[src/rtl/stream_mux_arb.sv]
// N-channel registered stream multiplexer with fixed-select or round-robin grant.
// Optional packet lock is enabled by defining STREAM_MUX_PKT_LOCK_EN.
module stream_mux_arb #(
  parameter int WIDTH = 8,
  parameter int N     = 4,
  parameter int SELW  = $clog2(N)
) (
  input  logic                 clk,
  input  logic                 rst,
  input  logic                 mode,
  input  logic [SELW-1:0]      sel,
  input  logic [N*WIDTH-1:0]   in_data,
  input  logic [N-1:0]         in_valid,
  input  logic [N-1:0]         in_last,
  output logic [N-1:0]         in_ready,
  output logic [WIDTH-1:0]     out_data,
  output logic                 out_valid,
  output logic                 out_last,
  output logic [SELW-1:0]      out_chan,
  input  logic                 out_ready
);

  logic [WIDTH-1:0] r_data;
  logic             r_valid;
  logic             r_last;
  logic [SELW-1:0]  r_chan;
  logic [SELW-1:0]  r_ptr;

  logic             w_load;
  logic             w_gv;
  logic [SELW-1:0]  w_g;
  logic             w_fix_gv;
  logic [SELW-1:0]  w_fix_g;
  logic             w_rr_gv;
  logic [SELW-1:0]  w_rr_g;
  logic [WIDTH-1:0] w_gdata;
  logic             w_glast;
  logic [SELW-1:0]  w_ptr_nxt;
  logic [N-1:0]     w_ready;

`ifdef STREAM_MUX_PKT_LOCK_EN
  logic             r_lock;
  logic [SELW-1:0]  r_lock_ch;
`endif

  // Channel index base+off reduced modulo N without a divider.
  function automatic logic [SELW-1:0] rr_idx(input logic [SELW-1:0] base, input int off);
    logic [SELW:0] s;
    s = {1'b0, base} + (SELW+1)'(off);
    if (s >= (SELW+1)'(N)) s = s - (SELW+1)'(N);
    return s[SELW-1:0];
  endfunction

  always_comb begin
    w_fix_g  = sel;
    w_fix_gv = 1'b0;
    if ({1'b0, sel} < (SELW+1)'(N)) w_fix_gv = in_valid[sel];
  end

  // Walk offsets from the far end so the nearest valid channel after ptr wins.
  always_comb begin
    w_rr_g  = r_ptr;
    w_rr_gv = |in_valid;
    for (int k = N - 1; k >= 0; k--) begin
      if (in_valid[rr_idx(r_ptr, k)]) w_rr_g = rr_idx(r_ptr, k);
    end
  end

  always_comb begin
    w_g  = mode ? w_rr_g  : w_fix_g;
    w_gv = mode ? w_rr_gv : w_fix_gv;
`ifdef STREAM_MUX_PKT_LOCK_EN
    if (r_lock) begin
      w_g  = r_lock_ch;
      w_gv = in_valid[r_lock_ch];
    end
`endif
  end

  assign w_load    = !r_valid || out_ready;
  assign w_gdata   = in_data[int'(w_g)*WIDTH +: WIDTH];
  assign w_glast   = in_last[w_g];
  assign w_ptr_nxt = (w_g == SELW'(N - 1)) ? '0 : w_g + 1'b1;

  always_comb begin
    w_ready = '0;
    for (int i = 0; i < N; i++) begin
      w_ready[i] = !rst && w_load && w_gv && (w_g == SELW'(i));
    end
  end

  // Output register stage
  always_ff @(posedge clk) begin
    if (rst) begin
      r_data  <= '0;
      r_valid <= 1'b0;
      r_last  <= 1'b0;
      r_chan  <= '0;
      r_ptr   <= '0;
    end else if (w_load) begin
      if (w_gv) begin
        r_data  <= w_gdata;
        r_valid <= 1'b1;
        r_last  <= w_glast;
        r_chan  <= w_g;
        r_ptr   <= w_ptr_nxt;
      end else begin
        r_valid <= 1'b0;
      end
    end
  end

`ifdef STREAM_MUX_PKT_LOCK_EN
  always_ff @(posedge clk) begin
    if (rst) begin
      r_lock    <= 1'b0;
      r_lock_ch <= '0;
    end else if (w_load && w_gv) begin
      if (w_glast) begin
        r_lock <= 1'b0;
      end else begin
        r_lock    <= 1'b1;
        r_lock_ch <= w_g;
      end
    end
  end
`endif

  assign in_ready  = w_ready;
  assign out_data  = r_data;
  assign out_valid = r_valid;
  assign out_last  = r_last;
  assign out_chan  = r_chan;

endmodule

[config.mk]
export PLATFORM = asap7
export DESIGN_NAME = stream_mux_arb
export DESIGN_NICKNAME = d
export VERILOG_FILES = /design/src/rtl/stream_mux_arb.sv
export SDC_FILE = /design/constraint.sdc
export NUM_CORES = 1
export LEC_CHECK = 0
export ABC_AREA = 1
export BUFFER_PORTS_ARGS = -buffer_cell BUFx2_ASAP7_75t_R
export CAP_MARGIN = 20
export CORE_AREA = 0.5 0.5 7.7 7.9
export CORNER = TC
export DETAILED_ROUTE_END_ITERATION = 6
export DIE_AREA = 0 0 8.2 8.4
export GPL_TIMING_DRIVEN = 0
export PLACE_DENSITY = 0.74
export RECOVER_POWER = 25
export SLEW_MARGIN = 20
export SYNTH_ARGS = -nofsm -noshare
export SYNTH_HDL_FRONTEND = slang
export SYNTH_SLANG_ARGS = --single-unit
[constraint.sdc]
# times in ps, capacitances in fF
create_clock -name clk -period 698 [get_ports clk]
set_clock_uncertainty 15 [all_clocks]
set_input_delay 209.4 -clock clk [delete_from_list [all_inputs] [get_ports clk]]
set_output_delay 209.4 -clock clk [all_outputs]
set_load 5 [all_outputs]
==> results by group, run 1 <==
Status
  – Outcome: completed

Synthesis
  – Post-synth design cell area: 22.5 um2
  – Avg Cell Area, Syn: 0.109 um2
  – Ys Warns: 1
  – Sequential element share of the synthesized area: 18.1%
  – Post-synth top area share: 21.3%
  – Synthesized flop and latch total: 14
  – Post-synth cell types: 24
  – Synth Instances: 206
  – Net count after synthesis: 252
  – Synth area leaders: OAI21x1, DFFHQNx1, AOI21x1
  – Area leader, netlist: OAI21x1

Cells and area
  – Commonest non-fill, non-tap cell in the layout: BUFx2
  – Layout cell share with drive strength beyond 1: 36.5%
  – Post-route insts no fill: 328
  – Commonest cells after routing, fill and taps aside: BUFx2, OAI21x1, AOI21x1
  – ANT cells: 0
  – Area growth syn-to-layout: 29.8%
  – Final net count: 322

Hold path
  – Min-Delay Startpoint: out_data[5]
  – Hold WC Path Type: reg2reg
  – Hold endpoint: out_data[5]
  – Hold path cells: 2

Clocking
  – Clk Latency, worst-skew pair: 41 ps
  – Hold-fix buffers, CTS: 0
  – H-tree depth: 1
  – Reg clk slew, reported paths: 24 ps
  – Clock sink count: 14
  – CTS tree: done
  – CTS buffer count: 3
  – Worst-case clock buffer depth: 2
  – Root Buffer: BUFx2

STA
  – Final Cycle Share: 97.7%
  – Slew Viols, Final: 0
  – Final Critical Period: 682 ps
  – Max Fclk: 1470 MHz
  – Slew HR: 70.9%
  – Final setup fails: 0
  – Final hold violations: 0
  – RSZ-0062 raised after global routing: false
  – Setup TNS: 0 ps
  – Slew @ Worst Pin: 93.0 ps

Place
  – Routability congestion estimate from global placement: 0.548
  – HPWL Detailed: 375 um
  – Placed instance count: 320
  – PortBufs: 60

GRT
  – GRT M2 Usage: 19.3%
  – Global route overflow: 0
  – Grt peak-use layer: M2
  – GR Layer Usage M4: 1.81%
  – Vias in the first global route: 1891
  – Largest net degree at the start of global routing: 11
  – GRT M3 Usage: 16.0%
  – All-Layer GR Usage: 8.23%
  – First-pass GRT wire length: 737 um

Critical path
  – Crit Path Category: in2out
  – Reg2reg setup slack: 305 ps
  – CP Capture Type: output port
  – WP data required: 474 ps
  – Worst Setup Start Kind: input pin
  – CP arrival: 458 ps
  – CP max FO: 5
  – Worst r2r src: r_ptr[0]
  – Critical R2R Capture: out_data[3]
  – R2R depth: 13

Pwr
  – Clock power share: 8.9%
  – Power Dens Cells: 4440 nW/um2
  – P_int: 0.0681 mW
  – Net switching power: 0.0614 mW
  – Sequential Power Share: 23.9%
  – VDD IR max: 872 uV
  – Comb power frac: 67.2%
  – Sw Ratio: 47.4%
  – Leakage Power: 22.9 nW

Die
  – Site Rows: 27
  – # IOs: 62
  – Die height: 8.40 um
  – Total die area: 68.9 um2
  – Initial Util: 43.3%
  – Core box area: 52.0 um2
  – Die width: 8.20 um

Drt
  – DRT Pass-1 Iters: 2
  – Post-detailed-route wirelength per cell: 1.34 um
  – Vias: 1917
  – Initial DRC count: 15
  – ANT nets after route: 0
  – Drt via density: 5.84
  – Post-Route WL: 438 um
  – Detailed-route DRC error count: 0

Flow run
  – Max-cap violations: 0
-- synth_stat cells (all sizes together) --
master  instances
NAND2          13
AND2            5
INV            32
XOR2            1
AND3            4
AO21           16
DFFHQN         14
XNOR2           1
OA21            5
BUF            12
NOR2           23
OR3             1
AOI21          35
AND4            2
OA211           1
OAI21          41
-- routing by layer --
metal	vias to the layer above	part of all wire, %	wire (um)
M1	818	-	-
M2	955	42	185
M3	108	44	193
M4	36	7.5	33
M5	0	5.7	25
M6	0	0	0
M7	-	0	0
-- worst max-delay path, stage by stage --
cell     delay, ps
BUFx2           19
INVx2           11
NOR2x1          16
NOR2x1          20
NOR2x1          18
OAI21x1         17
AOI21x1         16
NAND2x1         16
AOI21x1         17
NOR2x2          21
AND2x2          28
AND3x1          24
BUFx3           24
-- worst max path at each step --
stage                     start          end  cells after the start
floorplan           in_valid[2]  in_ready[3]                     11
global placement    in_valid[2]  in_ready[3]                     13
global route        in_valid[2]  in_ready[0]                     13
finish              in_valid[2]  in_ready[0]                     13
CTS                 in_valid[2]  in_ready[1]                     12
detailed placement  in_valid[2]  in_ready[3]                     13
-- power by group through the flow --
stage / clock network (mW) / registers [mW] / logic (mW)
after floorplan: 0 / 0.0318 / 0.0695
after global placement: 0 / 0.0319 / 0.0838
after global routing: 0.0125 / 0.0312 / 0.0912
final: 0.0115 / 0.0310 / 0.0871
after detailed placement: 0 / 0.0320 / 0.0843
after CTS: 0.0117 / 0.0310 / 0.0855
-- state kept, by name (all words and copies together) (netlist names) --
| name | cells |
|---|---|
| out_last | 1 |
| out_data | 8 |
| r_ptr | 2 |
| out_valid | 1 |
| out_chan | 2 |
-- cell families after synthesis --
kind of cell / share of synthesized area (%)
flops: 18.1
xor+xnor: 1.43
buf+inv: 12.2
compound gates: 48.4
simple gates: 19.8
-- layout make-up --
type	count	area, um2
Buffer	12	1.37
Clock buffer	3	0.219
Fill cell	336	22.8
Inverter	32	1.44
Multi-Input combinational cell	148	15.7
Sequential cell	14	4.08
Tap cell	54	1.57
Timing Repair Buffer	65	4.84
-- repair_timing --
| item | CTS | global route |
|---|---|---|
| pin swaps | 1 | 3 |
| setup buffers | 1 | 4 |
| resized for setup | 3 | 3 |
| setup endpoints to repair | 4 | 3 |
-- through the flow --
step	area [um2]	util [%]	total power, mW	hold slack, ps	worst slack [ps]
after floorplan	22.5	-	0.101	49.4	18.0
after global placement	28.4	54.7	0.116	51.1	-33.7
after detailed placement	28.4	54.7	0.116	51.2	-34.6
after CTS	28.8	55.4	0.128	51.2	2.07
after global routing	29.2	56.2	0.135	52.5	3.44
final	29.2	56.2	0.130	51.3	16.1
No activity file was read; power rests on OpenSTA's default activity.
==> inputs of run 2 (changes only) <==
Settings changed: BUFFER_PORTS_ARGS -buffer_cell BUFx2_ASAP7_75t_R to unset, DONT_BUFFER_PORTS set to 1, PLACE_DENSITY 0.74 to 0.63.
==> run 2 against run 1 <==
Net effect: via count shrank 10%; core utilization decreased by 9.3 points; critical endpoint is now in_ready[1]; sequential share of layout area rose by 2.8 points; wire length shrank 2.5%; total power fell by 8.8%; clock power up 3%.
==> results by group, run 2 (synthesis results as in run 1) <==
Critical path
  – WP data required: 474 ps (about the same)
  – Slowest cell on crit path: AND4x1
  – CP Capture Type: output port
  – Crit Path Category: in2out
  – Worst Setup Start Kind: input pin
  – Worst r2r src: r_ptr[0]
  – Max stage delay on crit path: 57 ps (+29 ps)
  – CP most frequent cell: NOR2x1
  – CP Launch Point: in_valid[2]
  – CP arrival: 461 ps (+4 ps)
  – CP max FO: 10 (+5)
  – Cell Chain, Critical Path: INVx1 -> NOR2x1 -> NOR2x1 -> NOR2x1 -> OR3x1 -> AOI21x1 -> OAI21x1 -> INVx1 -> BUFx4 -> AND4x1

Place
  – PortBufs: 0 (-100%)
  – Placed cell areas: 24.1 um2 (-15%)
  – HPWL Detailed: 359 um (-4.3%)
  – Placed instance count: 260 (-19%)
  – Routability congestion estimate from global placement: 0.526 (-4.1%)

Die
  – Total die area: 68.9 um2 (unchanged)
  – Initial Util: 43.3% (unchanged)
  – Die height: 8.40 um (unchanged)
  – # IOs: 62 (unchanged)
  – Core box area: 52.0 um2 (unchanged)
  – Site Rows: 27 (unchanged)
  – Die width: 8.20 um (unchanged)

STA
  – Slew HR: 71.2% (+0.25 points)
  – Final setup fails: 0 (unchanged)
  – Final hold violations: 0 (unchanged)
  – Final Cycle Share: 98.2% (+0.55 points)
  – Max Fclk: 1460 MHz (-0.56%)
  – RSZ-0062 raised after global routing: false
  – Slew @ Worst Pin: 92.2 ps (-0.787 ps)
  – Slew Viols, Final: 0 (unchanged)
  – Final Critical Period: 686 ps (+3.85 ps)

Hold path
  – Min-Delay Startpoint: out_data[1]
  – Hold WC Path Type: reg2reg

Drt
  – ANT nets after route: 0 (unchanged)
  – Post-detailed-route wirelength per cell: 1.62 um (+21%)
  – Post-Route WL: 427 um (-2.5%)
  – DRT M2 WL: 164 um (-11%)
  – M3 WL post-DR: 200 um (+3.6%)
  – Drt via density: 6.51 (+11%)
  – Initial DRC count: 12 (-3)
  – Routed M4 length: 36 um (+9.1%)
  – DRT Pass-1 Iters: 3 (+1)
  – Detailed-route DRC error count: 0 (unchanged)
  – Vias: 1718 (-10%)

Pwr
  – VDD IR max: 940 uV (+7.8%)
  – Leakage Power: 17.7 nW (-23%)
  – Power Dens Cells: 4850 nW/um2 (+9.2%)
  – Power, Total: 0.118 mW (-8.8%)

GRT
  – Vias in the first global route: 1655 (-12%)
  – First-pass GRT wire length: 705 um (-4.3%)
  – All-Layer GR Usage: 8.08% (-0.15 points)
  – Global route overflow: 0 (unchanged)
  – Largest net degree at the start of global routing: 11 (unchanged)

Clocking
  – Worst-case clock buffer depth: 2 (unchanged)
  – Hold-fix buffers, CTS: 0 (unchanged)
  – Clock sink count: 14 (unchanged)
  – Clk Latency, worst-skew pair: 42 ps (about the same)
  – Root Buffer: BUFx2
  – CTS buffer count: 3 (unchanged)
  – H-tree depth: 1 (unchanged)
  – CTS tree: done
  – PostCTS Resize Cnt: 0 (-3)
  – Reg clk slew, reported paths: 25 ps (about the same)

Flow run
  – Max-cap violations: 0 (unchanged)

Cells and area
  – Post-route insts no fill: 264 (-20%)
  – Layout cell share with drive strength beyond 1: 16.2% (-20 points)
  – Area growth syn-to-layout: 8.36%
  – Commonest non-fill, non-tap cell in the layout: OAI21x1
  – Final net count: 258 (-20%)
  – Largest register FFs: 8 (unchanged)
  – Fill count: 307 (-8.6%)
  – ANT cells: 0 (unchanged)
  – Post-Layout Inst Area: 24.4 um2 (-17%)
  – Commonest cells after routing, fill and taps aside: OAI21x1, AOI21x1, INVx1

Status
  – Outcome: completed
## run 2: critical path, delay by kind of cell
kind / cells / cell delay [ps]
and+or+nand+nor: 5 / 143
AOI/OAI and AO/OA: 2 / 30
buffers and inverters: 3 / 76
## run 2: area by class of cell
| class | instances | area [um2] | share of cell area (%) |
|---|---|---|---|
| Buffer | 12 | 1.33 | 5.44 |
| Clock buffer | 3 | 0.219 | 0.897 |
| Inverter | 32 | 1.41 | 5.80 |
| Multi-Input combinational cell | 148 | 15.7 | 64.3 |
| Sequential cell | 14 | 4.08 | 16.7 |
| Tap cell | 54 | 1.57 | 6.46 |
| Timing Repair Buffer | 1 | 0.0875 | 0.359 |
## run 2: path summary, 6_finish.rpt
check,end,slack [ps],cells after the start
worst max-delay path,in_ready[1],12,10
worst min-delay path,out_data[1],51,2
worst max register to register,out_data[1],304,13
worst min register to register,out_data[1],51,2
## run 2: metrics by stage
step                      hold slack, ps  setup slack (ps)  setup TNS (ps)  utilization, %
final                               50.9              12.2               0            46.9
after global routing                52.8              1.60               0            46.9
after CTS                           51.3              12.4               0            46.9
after detailed placement            51.4             -6.81           -7.88            46.3
after global placement              51.8             -5.06           -5.06            46.3
after floorplan                     49.4              18.0               0               -
## run 2: power by group
group          total, mW  internal [mW]  switching (mW)  leakage (nW)
clock network     0.0119        0.00447         0.00747         0.205
logic             0.0752         0.0266          0.0486          14.3
registers         0.0310         0.0292         0.00184          3.18
total              0.118         0.0602          0.0579          17.7
## run 2: metal layers
metal  track usage (%)  vias up  share of wire [%]
M7                   0        -                  0
M6                   0        0                  0
M3                16.2      105                 47
M2                17.1      890                 38
M1                   -      690                  -
M5                3.03        0                6.1
M4                2.95       33                8.4
## run 2: what timing repair did
action	CTS	global route
setup buffers	1	0
endpoints found under the hold margin	0	0
endpoints found under the setup margin	3	0
==> inputs of run 3 (changes only) <==
Settings changed: ABC_AREA 1 to 0, CORE_AREA 0.5 0.5 7.7 7.9 to 0.5 0.5 7 7.2, DIE_AREA 0 0 8.2 8.4 to 0 0 7.5 7.7.
==> run 3 against run 2 <==
Net effect: largest power group unchanged; final area fell by 18%; critical path type unchanged; wire length fell by 7.5%; via count fell by 11%; flip-flop and latch count did not move; sequential share of layout area rose by 3.7 points; core utilization rose by 0.99 points; non-clock buffer count rose by 1; setup slack improved by 7.9 ps.
==> results by group, run 3 <==
Drt
  – Post-Route WL: 395 um (-7.5%)
  – Vias: 1524 (-11%)
  – Post-detailed-route wirelength per cell: 1.85 um (+15%)
  – Drt via density: 7.15 (+9.9%)
  – ANT nets after route: 0 (unchanged)
  – Initial DRC count: 26 (+14)
  – DRT Pass-1 Iters: 3 (unchanged)
  – Max layer used: M5
  – DRT M2 WL: 150 um (-8.5%)
  – M3 WL post-DR: 166 um (-17%)
  – Routed M4 length: 42 um (+17%)
  – Detailed-route DRC error count: 0 (unchanged)

Critical path
  – Worst Setup Start Kind: input pin
  – CP arrival: 453 ps (-8 ps)
  – CP most frequent cell: BUFx6f
  – CP Capture Type: output port
  – WP data required: 474 ps (about the same)
  – Slowest cell on crit path: AND3x1
  – Crit Path Category: in2out
  – CP Launch Point: in_valid[1]
  – Cell Chain, Critical Path: BUFx6f -> NOR2x1 -> OR4x1 -> AND4x2 -> AO21x1 -> BUFx6f -> NAND3x2 -> BUFx3 -> INVx1 -> AND3x1
  – CP max FO: 10 (unchanged)
  – Max stage delay on crit path: 45 ps (-12 ps)
  – Worst r2r src: r_ptr[1]

Clocking
  – Clk Latency, worst-skew pair: 41 ps (about the same)
  – Hold-fix buffers, CTS: 0 (unchanged)
  – H-tree depth: 1 (unchanged)
  – Reg clk slew, reported paths: 23 ps (-2 ps)
  – Clock sink count: 14 (unchanged)
  – CTS buffer count: 3 (unchanged)
  – Worst-case clock buffer depth: 2 (unchanged)
  – PostCTS Resize Cnt: 0 (unchanged)
  – CTS tree: done
  – Root Buffer: BUFx2
  – Post-CTS Setup Inserts: 0 (-1)

Place
  – Place WS: 20.7 ps (+27.5 ps)
  – Routability congestion estimate from global placement: 0.536 (+1.9%)
  – HPWL Detailed: 325 um (-9.4%)
  – PortBufs: 0 (unchanged)
  – Placed instance count: 210 (-19%)
  – Placed cell areas: 19.7 um2 (-18%)

Cells and area
  – Commonest cells after routing, fill and taps aside: AO21x1, INVx1, AND3x1, DFFHQNx1, AND2x2
  – Post-route insts no fill: 213 (-19%)
  – Area growth syn-to-layout: 8.83%
  – Final net count: 213 (-17%)
  – Commonest non-fill, non-tap cell in the layout: AO21x1
  – Layout cell share with drive strength beyond 1: 28.5% (+12 points)
  – Post-Layout Inst Area: 19.9 um2 (-18%)
  – Largest register FFs: 8 (unchanged)
  – ANT cells: 0 (unchanged)

STA
  – Slew HR: 80.9% (+9.8 points)
  – Final hold violations: 0 (unchanged)
  – Final Worst Setup Slack: 20.2 ps (+7.94 ps)
  – Final Cycle Share: 97.1% (-1.1 points)
  – Max Fclk: 1480 MHz (+1.2%)
  – Final setup fails: 0 (unchanged)
  – Slew @ Worst Pin: 61.0 ps (-31.2 ps)
  – Slew Viols, Final: 0 (unchanged)
  – RSZ-0062 raised after global routing: false
  – Hold slack: 61.3 ps (+10.4 ps)
  – Setup TNS: 0 ps (unchanged)
  – Final Critical Period: 678 ps (-7.94 ps)

Synthesis
  – Avg Cell Area, Syn: 0.113 um2 (+3.6%)
  – Ys Warns: 1 (unchanged)
  – Sequential element share of the synthesized area: 22.3% (+4.1 points)
  – Synth top cells by count: AO21x1, INVx1, AND3x1, DFFHQNx1, AND2x2
  – Synthesized flop and latch total: 14 (unchanged)
  – Count leader, synth: AO21x1
  – Synth area leaders: DFFHQNx1, AO21x1, AND3x1
  – Post-synth top area share: 22.3% (+1.0 points)
  – Post-synth design cell area: 18.3 um2 (-19%)
  – Synth Instances: 162 (-21%)
  – Primary FF master, synth: DFFHQNx1
  – Net count after synthesis: 208 (-17%)
  – Area leader, netlist: DFFHQNx1
  – Synth async-reset ratio: 0% (unchanged)
  – Post-synth cell types: 29 (+21%)

Die
  – Die width: 7.50 um (-8.5%)
  – # IOs: 62 (unchanged)
  – Core box area: 41.6 um2 (-20%)
  – Initial Util: 44.0% (+0.72 points)
  – Die height: 7.70 um (-8.3%)
  – Total die area: 57.8 um2 (-16%)
  – Site Rows: 24 (-11%)

GRT
  – First-pass GRT wire length: 612 um (-13%)
  – Vias in the first global route: 1435 (-13%)
  – All-Layer GR Usage: 8.37% (+0.29 points)
  – Global route overflow: 0 (unchanged)
  – Largest net degree at the start of global routing: 11 (unchanged)

Pwr
  – Leakage Power: 16.4 nW (-7.2%)
  – Power Dens Cells: 4210 nW/um2 (-13%)
  – VDD IR max: 677 uV (-28%)

Hold path
  – Min-Delay Startpoint: out_valid
  – Hold WC Path Type: reg2reg

Flow run
  – Max-cap violations: 0 (unchanged)

Status
  – Outcome: completed
run 3: changes by cell type in the layout (fill, tap and decap cells not counted), sizes merged, moves of 8 or more:
| cell | previous run | this run |
|---|---|---|
| AND3 | 4 | 14 |
| AND4 | 2 | 12 |
| AND5 | 0 | 9 |
| AO21 | 16 | 24 |
| AO221 | 0 | 9 |
| AOI21 | 35 | 1 |
| INV | 32 | 23 |
| NOR2 | 23 | 6 |
| OAI21 | 41 | 2 |
run 3: metal layers:
metal,global-route usage [%],up-vias
M1,-,594
M3,14.7,118
M2,18.7,775
M5,5.05,0
M6,0,0
M7,0,-
M4,2.59,37
run 3: final cells by class:
class	count	area (um2)
clock buffer	3	0.219
fill	246	21.7
tap	48	1.40
sequential	14	4.08
inverter	23	1.05
multi-input combinational	111	11.6
buffer	14	1.62
run 3: critical path, delay by kind of cell:
kind	cells	cell delay, ps
buf+inv	4	85
simple gates	5	129
compound gates	1	25
run 3: final timing paths:
check,to,slack [ps],cells after the start
min,out_valid,61,2
max reg2reg,out_last,358,8
max,in_ready[3],20,10
min reg2reg,out_valid,61,2
run 3: report_power, final:
group | switching (mW) | leakage [nW] | internal, mW
Combinational | 0.0234 | 13.0 | 0.0184
Clock | 0.00696 | 0.205 | 0.00446
Sequential | 0.00161 | 3.16 | 0.0291
Total | 0.0319 | 16.4 | 0.0519
run 3: kinds of logic after synthesis:
logic type	Yosys count	synth area share [%]
xor gates and xnor gates	1	0.875
AOI/OAI and AO/OA	41	24.3
DFF	14	22.3
and+or+nand+nor	69	38.0
buffers and inverters	37	14.6
run 3: through the flow:
step           utilization (%)  total power, mW
5_1_grt                   47.9           0.0871
3_5_place_dp              47.4           0.0735
2_1_floorplan                -           0.0701
4_1_cts                   47.9           0.0844
6_report                  47.9           0.0839
3_3_place_gp              47.4           0.0731
